File: src/rtl/mem_port_arbiter.sv
// mem_port_arbiter: shares one single-port word memory between fetch (IF) and load/store (D) requesters
//   clk, rst_n                                      clock, asynchronous active-low reset
//   if_req/if_addr -> if_ack/if_rdata               fetch port, ack is a one-cycle pulse
//   d_req/d_we/d_addr/d_wdata -> d_ack/d_rdata      load/store port, ack is a one-cycle pulse
//   mem_en/mem_we/mem_addr/mem_wdata, mem_rdata     shared memory interface
//   arb_busy                                        high while an access is in flight
//   MEM_ARB_RR_EN                                   defined: alternate owners on collision; else D always wins
module mem_port_arbiter #(
  parameter int ADDR_W      = 32,
  parameter int DATA_W      = 32,
  parameter int MEM_LATENCY = 2
) (
  input  logic              clk,
  input  logic              rst_n,
  input  logic              if_req,
  input  logic [ADDR_W-1:0] if_addr,
  output logic              if_ack,
  output logic [DATA_W-1:0] if_rdata,
  input  logic              d_req,
  input  logic              d_we,
  input  logic [ADDR_W-1:0] d_addr,
  input  logic [DATA_W-1:0] d_wdata,
  output logic              d_ack,
  output logic [DATA_W-1:0] d_rdata,
  output logic              mem_en,
  output logic              mem_we,
  output logic [ADDR_W-1:0] mem_addr,
  output logic [DATA_W-1:0] mem_wdata,
  input  logic [DATA_W-1:0] mem_rdata,
  output logic              arb_busy
);
  localparam int CW = MEM_LATENCY > 1 ? $clog2(MEM_LATENCY) : 1;
  localparam logic [CW-1:0] CNT_INIT = CW'(MEM_LATENCY - 1);
  typedef enum logic [1:0] {IDLE, ACCESS, RESP} state_t;
  state_t state, state_n;
  logic [CW-1:0] cnt;
  logic owner_d, store, grant_d, any_req;
  assign any_req  = if_req | d_req;
  assign arb_busy = state != IDLE;
`ifdef MEM_ARB_RR_EN
  logic last_owner;
  // on collision the requester that was not served last wins
  assign grant_d = d_req && !(if_req && last_owner);
`else
  assign grant_d = d_req;
`endif
  always_comb begin
    state_n = state;
    if (state == IDLE && any_req) state_n = ACCESS;
    else if (state == ACCESS && cnt == '0) state_n = RESP;
    else if (state == RESP) state_n = IDLE;
  end
  always_ff @(posedge clk or negedge rst_n)
    if (!rst_n) state <= IDLE;
    else state <= state_n;
  always_ff @(posedge clk or negedge rst_n) begin
    if (!rst_n) begin
      cnt       <= '0;
      owner_d   <= 1'b0;
      store     <= 1'b0;
      mem_en    <= 1'b0;
      mem_we    <= 1'b0;
      mem_addr  <= '0;
      mem_wdata <= '0;
      if_ack    <= 1'b0;
      d_ack     <= 1'b0;
      if_rdata  <= '0;
      d_rdata   <= '0;
`ifdef MEM_ARB_RR_EN
      last_owner <= 1'b0;
`endif
    end else begin
      if_ack <= 1'b0;
      d_ack  <= 1'b0;
      case (state)
        IDLE: if (any_req) begin
          owner_d   <= grant_d;
          store     <= grant_d && d_we;
          mem_en    <= 1'b1;
          // the write strobe is registered, so it is raised one edge ahead of the final access cycle
          mem_we    <= grant_d && d_we && (MEM_LATENCY == 1);
          mem_addr  <= grant_d ? d_addr : if_addr;
          mem_wdata <= grant_d ? d_wdata : '0;
          cnt       <= CNT_INIT;
`ifdef MEM_ARB_RR_EN
          last_owner <= grant_d;
`endif
        end
        ACCESS: if (cnt == '0) begin
          mem_en <= 1'b0;
          mem_we <= 1'b0;
          d_ack  <= owner_d;
          if_ack <= !owner_d;
          if (!store && owner_d) d_rdata <= mem_rdata;
          if (!owner_d) if_rdata <= mem_rdata;
        end else begin
          cnt    <= cnt - 1'b1;
          mem_we <= store && cnt == CW'(1);
        end
        default: ;
      endcase
    end
  end
endmodule

File: config.mk
export PLATFORM = asap7
export DESIGN_NAME = mem_port_arbiter
export DESIGN_NICKNAME = d
export VERILOG_FILES = /design/src/rtl/mem_port_arbiter.sv
export SDC_FILE = /design/constraint.sdc
export NUM_CORES = 1
export LEC_CHECK = 0
export BUFFER_PORTS_ARGS = -buffer_cell BUFx2_ASAP7_75t_R
export CAP_MARGIN = 20
export CORE_ASPECT_RATIO = 0.9
export CORE_MARGIN = 1.2
export CORE_UTILIZATION = 56
export CORNER = WC
export CTS_BUF_LIST = BUFx2_ASAP7_75t_R BUFx4_ASAP7_75t_R BUFx8_ASAP7_75t_R
export CTS_CLUSTER_DIAMETER = 8
export DETAILED_ROUTE_END_ITERATION = 16
export GPL_TIMING_DRIVEN = 0
export PLACE_DENSITY = 0.88
export SYNTH_ARGS = -nofsm -noshare
export SYNTH_HDL_FRONTEND = slang
export SYNTH_SLANG_ARGS = --single-unit
File: constraint.sdc
# times in ps, capacitances in fF
create_clock -name clk -period 961 [get_ports clk]
set_clock_uncertainty 10 [all_clocks]
set_input_delay 192.2 -clock clk [delete_from_list [all_inputs] [get_ports clk]]
set_output_delay 192.2 -clock clk [all_outputs]
set_load 0.5 [all_outputs]
; ---- Yosys cells after proc, flatten, opt, wreduce, memory -nomap -nowiden
; Index checks and enable logic that the tools add are counted.
[word_totals]
ff_bits = 137
inputBits = 133
wordCells = 53
[op_classes]
n_addsub = 1
n_eq_ne = 4
mux = 17
bitwise = 3
n_reduce_logical = 16
[op_table]
columns = op, n
row1 = two-way mux 32 bit, 2
row2 = two-way mux 1 bit, 9
row3 = AND reduction 3 bit, 3
row4 = two-way mux 2 bit, 3
row5 = case mux 1 bit (2 select lines), 3
row6 = logical AND 1 bit, 5
row7 = "!= test 2 bit, second input constant", 2
row8 = AND reduction 2 bit, 2
row9 = nonzero test 2 bit, 2
row10 = nonzero test 3 bit, 1
row11 = "== test 2 x 1 -> 1 bit, second input constant", 1
row12 = "== test 2 bit, second input constant", 1
row13 = zero test 1 bit, 2
row14 = zero test 2 bit, 1
row15 = NOT 1 bit, 2
row16 = bitwise OR 1 bit, 1
row17 = "subtractor 1 bit, second input constant", 1

; ---- Longest topological paths before layout
; Gate-level depths: netlist (run 1).
[logic_depth]
depth_word = 4
mapped_depth = 6
ltp_nobuf = 4

; ---- Worst setup path before layout (run 1)
; OpenSTA, ideal clock, no wires.
[synth_timing]
path_type = flip-flop to output port
startpoint = register state[0]
endpoint = output arb_busy
arrival_time_ps = 235.9
setup_slack_ps = 522.9
path_stages_with_launch = 4
path_buffers = 2
path_cell_list = DFFASRHQNx1 > BUFx2 > BUFx2 > NAND2x1
[synth_via]
elab_chain_len = 1
[synth_lines]
columns = element, line_no
row1 = "start, declared", 35  ; state_t state, state_n;
row2 = "start signal, assigned", 55  ; else state <= state_n;
row3 = nonzero test 2 bit, 39  ; assign arb_busy = state != IDLE;
row4 = "end, declared", 30  ; output logic arb_busy
; Every way passes these cells.

; ---- Worst setup path after layout (run 1)
; Ends and elaborated chain as after synthesis.

==> results of run 1 <==
-- layer usage --
metal / global-route usage / wire, um / up-vias
M3: 0.224 / 1060 / 802
M7: 0 / 0 / -
M2: 0.261 / 740 / 3979
M5: 0.0449 / 131 / 2
M4: 0.0816 / 451 / 140
M1: - / - / 2807
M6: 0 / 1 / 0
-- power breakdown --
| part | leakage (nW) | total, mW | internal (mW) | switching (mW) |
|---|---|---|---|---|
| Clock | 74.6 | 0.105 | 0.0514 | 0.0536 |
| Sequential | 330 | 0.252 | 0.224 | 0.0276 |
| Combinational | 733 | 0.304 | 0.152 | 0.151 |
| Total | 1140 | 0.661 | 0.427 | 0.233 |
-- cells by family (layout without fill, tap and decap cells) --
kind of cell | after synthesis | count (layout) | share of synthesized area
buffers and inverters | 221 | 519 | 0.124
other | 1 | 137 | 0.000469
AO/OA/AOI/OAI | 170 | 170 | 0.202
AND/OR/NAND/NOR | 107 | 107 | 0.117
flip-flops | 137 | 137 | 0.557
-- cell type report --
type | instances | area (um^2)
well taps | 88 | 2.57
clock inverters | 14 | 1.24
flip-flops and latches | 137 | 51.9
clock buffers | 17 | 2.90
repair buffers | 267 | 20.3
plain buffers | 50 | 4.05
multi-input cells | 277 | 29.7
tie cells | 137 | 5.99
inverters | 171 | 7.48
fillers | 822 | 34.9
-- metrics by stage --
stage | instances | hold WS (ps) | setup WS (ps) | power (mW)
after floorplan | 772 | 70.7 | 523 | 0.444
after global placement | 1125 | 73.1 | 342 | 0.552
after detailed placement | 1127 | 74.3 | 463 | 0.558
after CTS | 1158 | 59.1 | 336 | 0.662
after global routing | 1158 | 51.1 | 318 | 0.686
final | 1158 | 60.5 | 335 | 0.661
-- Yosys cell counts, drive strengths merged --
library cell  instances
INV                 171
DFFASRHQN           137
BUF                  50
AO21                 36
NAND2                36
OA21                 35
AND4                 33
AO22                 33
OA211                33
AOI21                32
OR5                  32
OR3                   2
AND2                  1
AND3                  1
NOR2                  1
OA22                  1
OR4                   1
TIEHI                 1
-- flip-flops by register name, summed over array words and instances, names as in the netlist --
name / count
d_ack: 1
d_rdata: 32
mem_we: 1
mem_addr: 32
mem_wdata: 32
owner_d: 1
if_rdata: 32
state: 2
if_ack: 1
cnt: 1
mem_en: 1
store: 1
-- cell usage in the layout, fill, tap and decap left out, types with 5 or more instances in the layout --
cell type                synthesis  layout
AND4x1_ASAP7_75t_R              31      31
AO21x1_ASAP7_75t_R              36      36
AO22x1_ASAP7_75t_R              33      33
AOI21x1_ASAP7_75t_R             32      32
BUFx2_ASAP7_75t_R               38     302
BUFx3_ASAP7_75t_R                8       8
BUFx6f_ASAP7_75t_R               4       5
BUFx8_ASAP7_75t_R                0      16
DFFASRHQNx1_ASAP7_75t_R        137     137
INVx1_ASAP7_75t_R              171     171
INVx4_ASAP7_75t_R                0       5
NAND2x1_ASAP7_75t_R             35      35
OA211x2_ASAP7_75t_R             33      33
OA21x2_ASAP7_75t_R              35      35
OR5x1_ASAP7_75t_R               32      32
TIEHIx1_ASAP7_75t_R              1     137
-- critical path, cell delays in order (launching register included) --
cell,delay (ps)
DFFASRHQNx1_ASAP7_75t_R,122
BUFx2_ASAP7_75t_R,65
BUFx2_ASAP7_75t_R,57
NAND2x1_ASAP7_75t_R,29
BUFx2_ASAP7_75t_R,34
-- how the worst min path moves through the flow --
stage	startpoint	endpoint	slack [ps]	cells after the start
floorplan	mem_addr[10]	mem_addr[10]	71	1
global placement	mem_addr[20]	mem_addr[20]	73	1
detailed placement	mem_addr[5]	mem_addr[5]	74	1
CTS	rst_n	if_rdata[22]	59	1
global route	rst_n	if_rdata[22]	51	1
finish	rst_n	if_rdata[22]	61	1
==> results.txt, run 1 <==
The flow ran to the end, and the final reports show no timing, DRC or antenna violations. Remaining antenna violation count: 0. For the via count of the first global-routing pass, the log shows 7159.

The final-report max-slew violation count was 0; the post-CTS resize count was 0. The count of clock tree sinks was 137; the effective utilization at floorplan was 0.579. The first global-routing pass estimated 3670 um of wire.

The number of detailed-routing iterations run before antenna repair was 4; the reported max-cap violation count was 0. For the antenna diode instance count, the log shows 0. The detailed placer's ending HPWL was 1900 um.

The tools report the warning count from the yosys run as 1. The maximum frequency from static timing analysis was 1.60 GHz. The final design utilization was 0.783. The average instance in the mapped netlist occupies 0.146 um^2. For this design, the CTS-stage hold fixing added 0 buffers. Setup total negative slack on the finished layout was measured at 0 ps. Counting cells, the worst reg-to-reg path comes to 4. Of all nets on the critical path, the largest fanout is 10.

266 I/O pins were placed. The run gives 0.557 as the sequential-to-total area share from yosys stat. The final cycle utilization of the critical path is 0.652, and the horizontal die dimension is 16.0 um. The maximum clock path buffer count is 2, and the share of final-layout standard cells stronger than drive strength 1 is 0.393. The type of the tightest min-delay check is input port to asynchronous set/reset pin. STA classifies the critical path endpoint as an output port.

The via count was 7730. The leakage power came out at 1140 nW. Setup repair after global routing left no endpoint under its margin.

The worst register-to-register path begins at state[0]. The worst setup path is of the flip-flop to output port kind. The vertical die dimension was 14.6 um; the total count of hold-check failures in the final report was 0. The nature of the critical path startpoint is a flip-flop. The peak supply drop was 1850 uV; the flip-flop and latch count after synthesis was 137. Once placement finished, the instance area stood at 122 um^2. The congestion estimate from routability-driven global placement came to 0.557. TritonCTS built the clock tree. Dividing total power by cell area gives a power density of 5240 nW/um^2. At the later pin of the worst-skew pair, clock insertion delay measures 114 ps.

The tools report the overall fraction of global-route tracks in use as 0.123. The area growth from synthesis to layout is 35.3%. The deepest level of the CTS H-tree was 4; the worst-case register-to-register setup slack was 546 ps. For the critical path data arrival time, the log shows 424 ps. After detailed routing, the average wire length per cell comes to 2.06 um. The clock slew at the register clock pins of the worst setup and hold paths works out to 26 ps. The cell at the root of the clock tree was BUFx4_ASAP7_75t_R. The number of buffers created by CTS was 17; the critical path data required time was 759 ps. The startpoint of the most critical setup path is state[0]. The tools report the core area as 161 um^2. Post-CTS timing repair inserted 0 buffers for setup. In this run the tool buffered the top-level ports with 265 buffer cells.

Final standard cell area without fillers: 126 um^2. The number of nets in the finished design came out at 1191. The end of the worst register-to-register path is d_rdata[2]. In the routed design, unresolved DRC markers number 0. In this run, the number of DRC markers left after iteration 0 of detailed routing was 217. Row generation in the floorplan step produced 44 rows. The run gives 0 as the number of setup violations in the final report. The distinct cell type count of the synthesized netlist was 22.

The die covers 234 um^2. The synthesized design spends more area on one cell type than any other, namely DFFASRHQNx1_ASAP7_75t_R. Entering global routing, the biggest net connects 57 pins. The summed instance area of the synthesized netlist was 93.2 um^2; the post-synthesis cell count was 636.

The aggregate global routing overflow was 0. The final layout contains routed wiring with a total length of 2380 um. After synthesis, the cell types taking the most area are DFFASRHQNx1_ASAP7_75t_R (56%), INVx1_ASAP7_75t_R (8.0%), AO22x1_ASAP7_75t_R (4.6%), OA211x2_ASAP7_75t_R (4.1%), AOI21x1_ASAP7_75t_R (4.0%).

At the pin with the least slew margin, the transition time is 107 ps. Area share of the largest cell type after synthesis: 0.557. The worst slew slack as a fraction of its limit is 0.666, and the time the worst path needs with I/O delays and setup is 626 ps.

The termination of the worst setup path is arb_busy. The per-cell via count in the routed design works out to 6.68.
No activity file was read; power rests on OpenSTA's default activity.
==> inputs of run 2 (changes only) <==
Settings changed: CORE_UTILIZATION 56 to 52, PLACE_DENSITY 0.88 to 0.83.
Clock period 961 ps to 600 ps, I/O delays scaled along.
==> run 2 against run 1 <==
- worst setup slack got worse by 280 ps
- utilization decreased by 5.9 points
- register-to-register slack got worse by 370 ps
==> results.txt, run 2 (synthesis results as in run 1) <==
The leakage power was 1140 nW (about the same); the peak supply drop was 2530 uV (was 1850 uV). For the via count of the first global-routing pass, the log shows 6938 (was 7159). The logs give 0.459 (was 0.460) for the portion of total power attributed to combinational logic and 57 (unchanged) for the pin count of the biggest net entering global routing. The logs give 419 ps (was 424 ps) for the critical path data arrival time and 266 (unchanged) for the count of boundary I/O pins.

The final cycle utilization of the critical path was 0.915; the wire length per cell was 2.02 um (was 2.06 um). The tools report the final-report max-slew violation count as 0 (unchanged). The tools report the total power of the final layout as 1.06 mW (was 661 uW). The tools report the cell at the root of the clock tree as BUFx4_ASAP7_75t_R (unchanged). The global-route wire length before repair was 3610 um (was 3670 um). The share of final-layout standard cells stronger than drive strength 1 works out to 0.394 (was 0.393).

The power density of the placed cells is 8350 nW/um^2 (was 5240 nW/um^2). The tools report the detailed-route DRC error count as 0 (unchanged). The maximum fanout along the worst path came out at 10 (unchanged). The final sum of negative setup slack was 0 ps (unchanged). The M3 routed wirelength was 1000 um (was 1060 um); the final non-filler cell total was 1163 (was 1158). The aggregate global routing overflow is 0 (unchanged). For the number of buffers created by CTS, the log shows 17 (unchanged). The post-CTS resize count was 0 (unchanged); the effective utilization at floorplan was 0.534 (was 0.579).

For the sequential cell area, the log shows 51.9 um^2 (unchanged). The run gives 137 (unchanged) as the count of clock tree sinks. The number of setup violations in the final report was 0 (unchanged); the layout overhead on the synthesized area was 35.6% (was 35.3%). The number of nets in the finished design was 1192 (was 1191).

The tools report the nature of the critical path endpoint as an output port (unchanged). The worst-case register-to-register setup slack is 178 ps (was 546 ps), and the clock slew at the register clock pins of the worst setup and hold paths is 25 ps (was 26 ps). For the number of fill cells in the layout, the log shows 915 (was 822).

The net switching component of the power was 364 uW (was 233 uW); the reported max-cap violation count was 0 (unchanged). The post-route M2 wirelength is 764 um (was 740 um). Setup repair after global routing left no endpoint under its margin.

The per-cell via count in the routed design was 6.51 (was 6.68). Most frequent cells in the layout: BUFx2_ASAP7_75t_R (303), INVx1_ASAP7_75t_R (171), DFFASRHQNx1_ASAP7_75t_R (137), TIEHIx1_ASAP7_75t_R (137), AO21x1_ASAP7_75t_R (36) (was BUFx2_ASAP7_75t_R (302), INVx1_ASAP7_75t_R (171), DFFASRHQNx1_ASAP7_75t_R (137), TIEHIx1_ASAP7_75t_R (137), AO21x1_ASAP7_75t_R (36)). The most common cell after layout, fill and taps aside was BUFx2_ASAP7_75t_R (unchanged).

The time the worst path needs with I/O delays and setup works out to 549 ps. The tools report the nature of the critical path startpoint as a flip-flop (unchanged). The deepest level of the CTS H-tree is 4 (unchanged). The horizontal die dimension was 16.5 um (was 16.0 um); the total die area was 249 um^2 (was 234 um^2). The worst slew slack as a fraction of its limit came out at 0.644 (was 0.666).

The number of detailed-routing iterations run before antenna repair came out at 4 (unchanged). Sequential fraction of design power: 0.382 (about the same). The remaining antenna violation count was 0 (unchanged); the measured slew at the worst slew-check pin was 114 ps (was 107 ps).

For the total area of multi-input combinational cells, the log shows 29.7 um^2 (unchanged). The run gives 1.82 GHz as the maximum frequency from static timing analysis. The via count was 7575 (was 7730); the count of buffers inserted at the top-level ports was 265 (unchanged).

The setup fix buffers added after clock tree synthesis is 0 (unchanged), and the final weighted congestion in routability-driven placement is 0.564 (was 0.557). For the maximum clock path buffer count, the log shows 2 (unchanged). The logs give 0 (unchanged) for the total count of hold-check failures in the final report and 690 uW (was 427 uW) for the cell-internal power. Sum of routed wire length over all layers: 2350 um (was 2380 um). The type of the tightest min-delay check is input port to asynchronous set/reset pin (unchanged). Core area: 174 um^2 (was 161 um^2). The detailed placer's ending HPWL is 1880 um (was 1900 um), and the clock latency at the later pin of the worst-skew pair is 113 ps (was 114 ps). Overall fraction of global-route tracks in use: 0.114 (was 0.123).

The tools report the critical path data required time as 470 ps (was 759 ps). The count of placed standard cells including taps was 1131 (was 1127). Switching share of power: 0.345 (was 0.352). The run finished with clean final reports.

The tools report the antenna diode instance count as 0 (unchanged). The floorplan row count came out at 46 (was 44). TritonCTS built the clock tree.

The category of the critical setup timing path is flip-flop to output port (unchanged). The tools report the M4 layer wire length in the routed design as 460 um (was 451 um). The run gives 0.160 (was 0.159) as the part of the power in the clock network. The violation count after the first detailed-routing iteration is 142 (was 217), and the vertical die dimension is 15.1 um (was 14.6 um).
[run 2: cell count changes in the layout (fill, tap and decap cells not counted)]
cell               change
BUFx2_ASAP7_75t_R      +1
BUFx8_ASAP7_75t_R      +2
INVx2_ASAP7_75t_R      +2
INVx5_ASAP7_75t_R      -2
INVx6_ASAP7_75t_R      -2
[run 2: cell type report]
class,count,area share
repair buffers,268,0.161
clock inverters,12,0.00727
plain buffers,50,0.0321
tie cells,137,0.0474
well taps,92,0.0212
multi-input cells,277,0.235
inverters,171,0.0592
flip-flops and latches,137,0.411
clock buffers,19,0.0257
[run 2: timing repair]
| action | 4_1_cts | 5_1_grt |
|---|---|---|
| endpoints found under the hold margin | 28 | 0 |
| hold buffers | 1 | 0 |
| endpoints found under the setup margin | 0 | 0 |
[run 2: final timing paths]
kind | startpoint | to | depth (start not counted)
max | state[0] | arb_busy | 4
min | rst_n | d_rdata[23] | 2
max reg2reg | state[0] | d_rdata[2] | 4
min reg2reg | mem_addr[15] | mem_addr[15] | 1
max in group asynchronous | rst_n | mem_wdata[22] | 4
min in group clk | d_wdata[19] | mem_wdata[19] | 2
[run 2: power groups by stage]
| stage | Sequential [mW] | Combinational (mW) | Clock, mW |
|---|---|---|---|
| finish | 0.403 | 0.484 | 0.168 |
| global route | 0.408 | 0.513 | 0.177 |
| CTS | 0.403 | 0.487 | 0.169 |
| detailed placement | 0.407 | 0.484 | 0 |
| global placement | 0.406 | 0.478 | 0 |
| floorplan | 0.401 | 0.310 | 0 |
[run 2: worst max-delay path, cell delays in order (launching register included)]
cell and delay, ps:
DFFASRHQNx1_ASAP7_75t_R 122, BUFx2_ASAP7_75t_R 65, BUFx2_ASAP7_75t_R 57, NAND2x1_ASAP7_75t_R 28, BUFx2_ASAP7_75t_R 32
[run 2: per-stage QoR]
step | utilization | worst slack (ps) | hold slack (ps) | instance area [um^2]
final | 0.724 | 51.1 | 16.5 | 126
after CTS | 0.724 | 48.4 | 14.3 | 126
after global placement | 0.695 | 49.8 | 72.7 | 121
after floorplan | - | 234 | 70.7 | 99.1
after detailed placement | 0.700 | 175 | 73.7 | 122
after global routing | 0.724 | 30.4 | 8.76 | 126
[run 2: per-layer routing]
metal	track usage	vias up	part of all wire
M1	-	2809	-
M2	0.253	3937	0.32
M3	0.197	692	0.43
M4	0.0809	137	0.20
M5	0.0394	0	0.052
M6	0	0	0
M7	0	-	0
==> inputs of run 3 (changes only) <==
Settings changed: ABC_AREA set to 1, CORE_UTILIZATION 52 to 53.
==> run 3 against run 2 <==
- via count down 0.37%
- largest power group unchanged
- final cell count increased by 7.7%
- synthesized cell count rose by 13%
- clock power rose by 4%
- register-to-register slack better by 6 ps
- largest cell class unchanged
==> results.txt, run 3 <==
The flow ran to the end, and the final reports show no timing, DRC or antenna violations. The pin count of the biggest net entering global routing was 58 (was 57). The layer with the highest usage after global routing is M2 (unchanged). The type of the tightest min-delay check was input port to asynchronous set/reset pin (unchanged).

Post-route M2 wirelength: 772 um (was 764 um). The logs give 0.599 (was 0.644) for the worst slew slack as a fraction of its limit and 102 um^2 (was 93.2 um^2) for the summed instance area of the synthesized netlist. The sum of routed wire length over all layers is 2250 um (was 2350 um), and the sequential fraction of design power is 0.359 (was 0.382).

TritonCTS built the clock tree. Most frequent cells in the layout: BUFx2_ASAP7_75t_R (288), INVx1_ASAP7_75t_R (200), DFFASRHQNx1_ASAP7_75t_R (137), TIEHIx1_ASAP7_75t_R (137), NAND2x1_ASAP7_75t_R (129) (was BUFx2_ASAP7_75t_R (303), INVx1_ASAP7_75t_R (171), DFFASRHQNx1_ASAP7_75t_R (137), TIEHIx1_ASAP7_75t_R (137), AO21x1_ASAP7_75t_R (36)). The net switching component of the power was 412 uW (was 364 uW).

The maximum fanout along the worst path was 4 (was 10). The global-route M3 utilization was 0.184 (was 0.197). For the violation count after the first detailed-routing iteration, the log shows 102 (was 142). The warning count from the yosys run is 1 (unchanged), and the count of clock tree sinks is 137 (unchanged).

For the post-CTS resize count, the log shows 0 (unchanged). The count of buffers inserted at the top-level ports came out at 265 (unchanged). Deepest level of the CTS H-tree: 4 (unchanged). The count of boundary I/O pins was 266 (unchanged).

The run gives 1.14 mW (was 1.06 mW) as the total power of the final layout. The tools report the core area as 188 um^2 (was 174 um^2). The logs give 0.0641 (was 0.0809) for the fraction of M4 tracks used by global routing and 0.154 (was 0.160) for the part of the power in the clock network.

Top cells by instance count after synthesis: INVx1_ASAP7_75t_R (200), DFFASRHQNx1_ASAP7_75t_R (137), NAND2x1_ASAP7_75t_R (129), OA21x2_ASAP7_75t_R (65), OAI21x1_ASAP7_75t_R (64) (was INVx1_ASAP7_75t_R (171), DFFASRHQNx1_ASAP7_75t_R (137), BUFx2_ASAP7_75t_R (38), AO21x1_ASAP7_75t_R (36)). The share of final-layout standard cells stronger than drive strength 1 was 0.357 (was 0.394); the flip-flop and latch count after synthesis was 137 (unchanged). The sequential cell area was 51.9 um^2 (unchanged). The synthesized area per cell came out at 0.141 um^2 (was 0.146 um^2).

Post-synthesis async set-or-reset flop share: 1.00 (unchanged). The M4 layer wire length in the routed design is 352 um (was 460 um). Most frequent cell after synthesis: INVx1_ASAP7_75t_R (unchanged). The most common cell after layout, fill and taps aside is BUFx2_ASAP7_75t_R (unchanged).

The vertical die dimension works out to 15.5 um (was 15.1 um). The M3 routed wirelength came out at 958 um (was 1000 um). The global routing usage on M2 was 0.227 (was 0.253). For the global-route wire length before repair, the log shows 3530 um (was 3610 um). The horizontal die dimension works out to 17.0 um (was 16.5 um).

Number of fill cells in the layout: 1007 (was 915). The peak supply drop was 3160 uV (was 2530 uV); the per-cell via count in the routed design was 6.03 (was 6.51). The portion of total power attributed to combinational logic was 0.487 (was 0.459). The measured slew at the worst slew-check pin is 128 ps (was 114 ps).

The nature of the critical path startpoint was a flip-flop (unchanged). The cell-internal power came out at 724 uW (was 690 uW). Category of the critical setup timing path: flip-flop to output port (unchanged). The number of setup violations in the final report came out at 0 (unchanged).

The remaining antenna violation count was 0 (unchanged); the critical path data required time was 470 ps (about the same). The number of nets in the finished design was 1277 (was 1192); the switching share of power was 0.363 (was 0.345). Setup repair after global routing left no endpoint under its margin. Cell types occupying the most area after synthesis: DFFASRHQNx1_ASAP7_75t_R (51%), NAND2x1_ASAP7_75t_R (11%), INVx1_ASAP7_75t_R (8.6%), OAI21x1_ASAP7_75t_R (7.3%), OA21x2_ASAP7_75t_R (6.5%) (was DFFASRHQNx1_ASAP7_75t_R (56%), INVx1_ASAP7_75t_R (8.0%), AO22x1_ASAP7_75t_R (4.6%), OA211x2_ASAP7_75t_R (4.1%), AOI21x1_ASAP7_75t_R (4.0%)).

For the number of detailed-routing iterations run before antenna repair, the log shows 4 (unchanged). The floorplan row count was 48 (was 46). The most area-hungry cell type in the Yosys netlist was DFFASRHQNx1_ASAP7_75t_R (unchanged).

The logs give 22.3 ps (was 16.5 ps) for the smallest hold slack and 1190 nW (was 1140 nW) for the leakage power. Final sum of negative setup slack: 0 ps (unchanged). The run gives 21 (was 22) as the distinct cell type count of the synthesized netlist.

For the final design utilization, the log shows 0.718 (was 0.724). The tools report the cell at the root of the clock tree as BUFx4_ASAP7_75t_R (unchanged). For the detailed placer's ending HPWL, the log shows 1800 um (was 1880 um). The number of buffers created by CTS was 17 (unchanged). The logs give 0.510 (was 0.557) for the sequential-to-total area share from yosys stat and 7153 (was 6938) for the via count of the first global-routing pass. The overall fraction of global-route tracks in use was 0.104 (was 0.114); the time the worst path needs with I/O delays and setup was 458 ps (was 549 ps). The clock slew at the register clock pins of the worst setup and hold paths works out to 26 ps (was 25 ps).

Final cycle utilization of the critical path: 0.764 (was 0.915). The total area of multi-input combinational cells was 36.8 um^2 (was 29.7 um^2). The layout overhead on the synthesized area works out to 32.7% (was 35.6%).

The antenna diode instance count was 0 (unchanged). For the total count of hold-check failures in the final report, the log shows 0 (unchanged). Reported max-cap violation count: 0 (unchanged).

The clock latency at the later pin of the worst-skew pair is 115 ps (was 113 ps). The top flip-flop cell by instance count after synthesis was DFFASRHQNx1_ASAP7_75t_R (unchanged). The wire length per cell is 1.79 um (was 2.02 um).

The area share of the largest cell type after synthesis is 0.510 (was 0.557). The tools report the aggregate global routing overflow as 0 (unchanged). The effective utilization at floorplan was 0.541 (was 0.534). The maximum clock path buffer count came out at 2 (unchanged). For the maximum frequency from static timing analysis, the log shows 2.18 GHz (was 1.82 GHz).

The setup fix buffers added after clock tree synthesis came out at 0 (unchanged). For the final weighted congestion in routability-driven placement, the log shows 0.553 (was 0.564). The tools report the final-report max-slew violation count as 0 (unchanged).

The via count is 7547 (was 7575), and the logic depth of the worst register-to-register path is 7 (was 4). The detailed-route DRC error count is 0 (unchanged). The power density of the placed cells was 8420 nW/um^2 (was 8350 nW/um^2); the critical path data arrival time was 328 ps (was 419 ps).

Total die area: 264 um^2 (was 249 um^2). The tools report the post-synthesis cell count as 721 (was 636). The nature of the critical path endpoint was an output port (unchanged).
## run 3: timing repair
item | in CTS | in global routing
hold buffers | 1 | 0
endpoints found under the setup margin | 0 | 0
endpoints found under the hold margin | 5 | 0
## run 3: final timing paths
kind / from / endpoint / slack, ps
setup / recovery: state[1] / arb_busy / 142
hold / removal: rst_n / if_rdata[1] / 22
setup reg to reg: state[1] / if_rdata[18] / 184
hold reg to reg: d_rdata[10] / d_rdata[10] / 86
max in group asynchronous: rst_n / mem_addr[30] / 421
min in group clk: mem_rdata[3] / if_rdata[3] / 23
## run 3: layout make-up
| class | count | share of cell area |
|---|---|---|
| multi-input combinational | 339 | 0.273 |
| buffer | 40 | 0.0296 |
| tap | 96 | 0.0207 |
| tie | 137 | 0.0444 |
| clock buffer | 21 | 0.0259 |
| inverter | 204 | 0.0666 |
| sequential | 137 | 0.384 |
| clock inverter | 10 | 0.00626 |
| timing repair buffer | 268 | 0.150 |
## run 3: power groups by stage
stage / sequential [mW] / clock (mW) / combinational [mW]
detailed placement: 0.413 / 0 / 0.558
finish: 0.408 / 0.175 / 0.554
floorplan: 0.409 / 0 / 0.377
CTS: 0.409 / 0.177 / 0.560
global route: 0.413 / 0.184 / 0.591
global placement: 0.412 / 0 / 0.551
## run 3: per-layer routing
| metal | share of wire | up-vias |
|---|---|---|
| M1 | - | 2873 |
| M2 | 0.34 | 3946 |
| M3 | 0.43 | 580 |
| M4 | 0.16 | 148 |
| M5 | 0.072 | 0 |
| M6 | 0 | 0 |
| M7 | 0 | - |
## run 3: logic make-up after synthesis
group	after synthesis	synth area share
AO/OA/AOI/OAI	168	0.186
buffers and inverters	244	0.128
other	1	0.000430
AND/OR/NAND/NOR	171	0.176
flip-flops	137	0.510
## run 3: stage by stage
step                instance area, um^2  worst slack [ps]  std cells
floorplan                           108               221        857
global placement                    130              45.2       1218
detailed placement                  131               177       1220
CTS                                 135               138       1252
global route                        135               125       1252
finish                              135               142       1252
## run 3: critical path: stages (launching register included)
cell and delay, ps:
DFFASRHQNx1_ASAP7_75t_R 135, NAND2x2_ASAP7_75t_R 39, BUFx2_ASAP7_75t_R 38
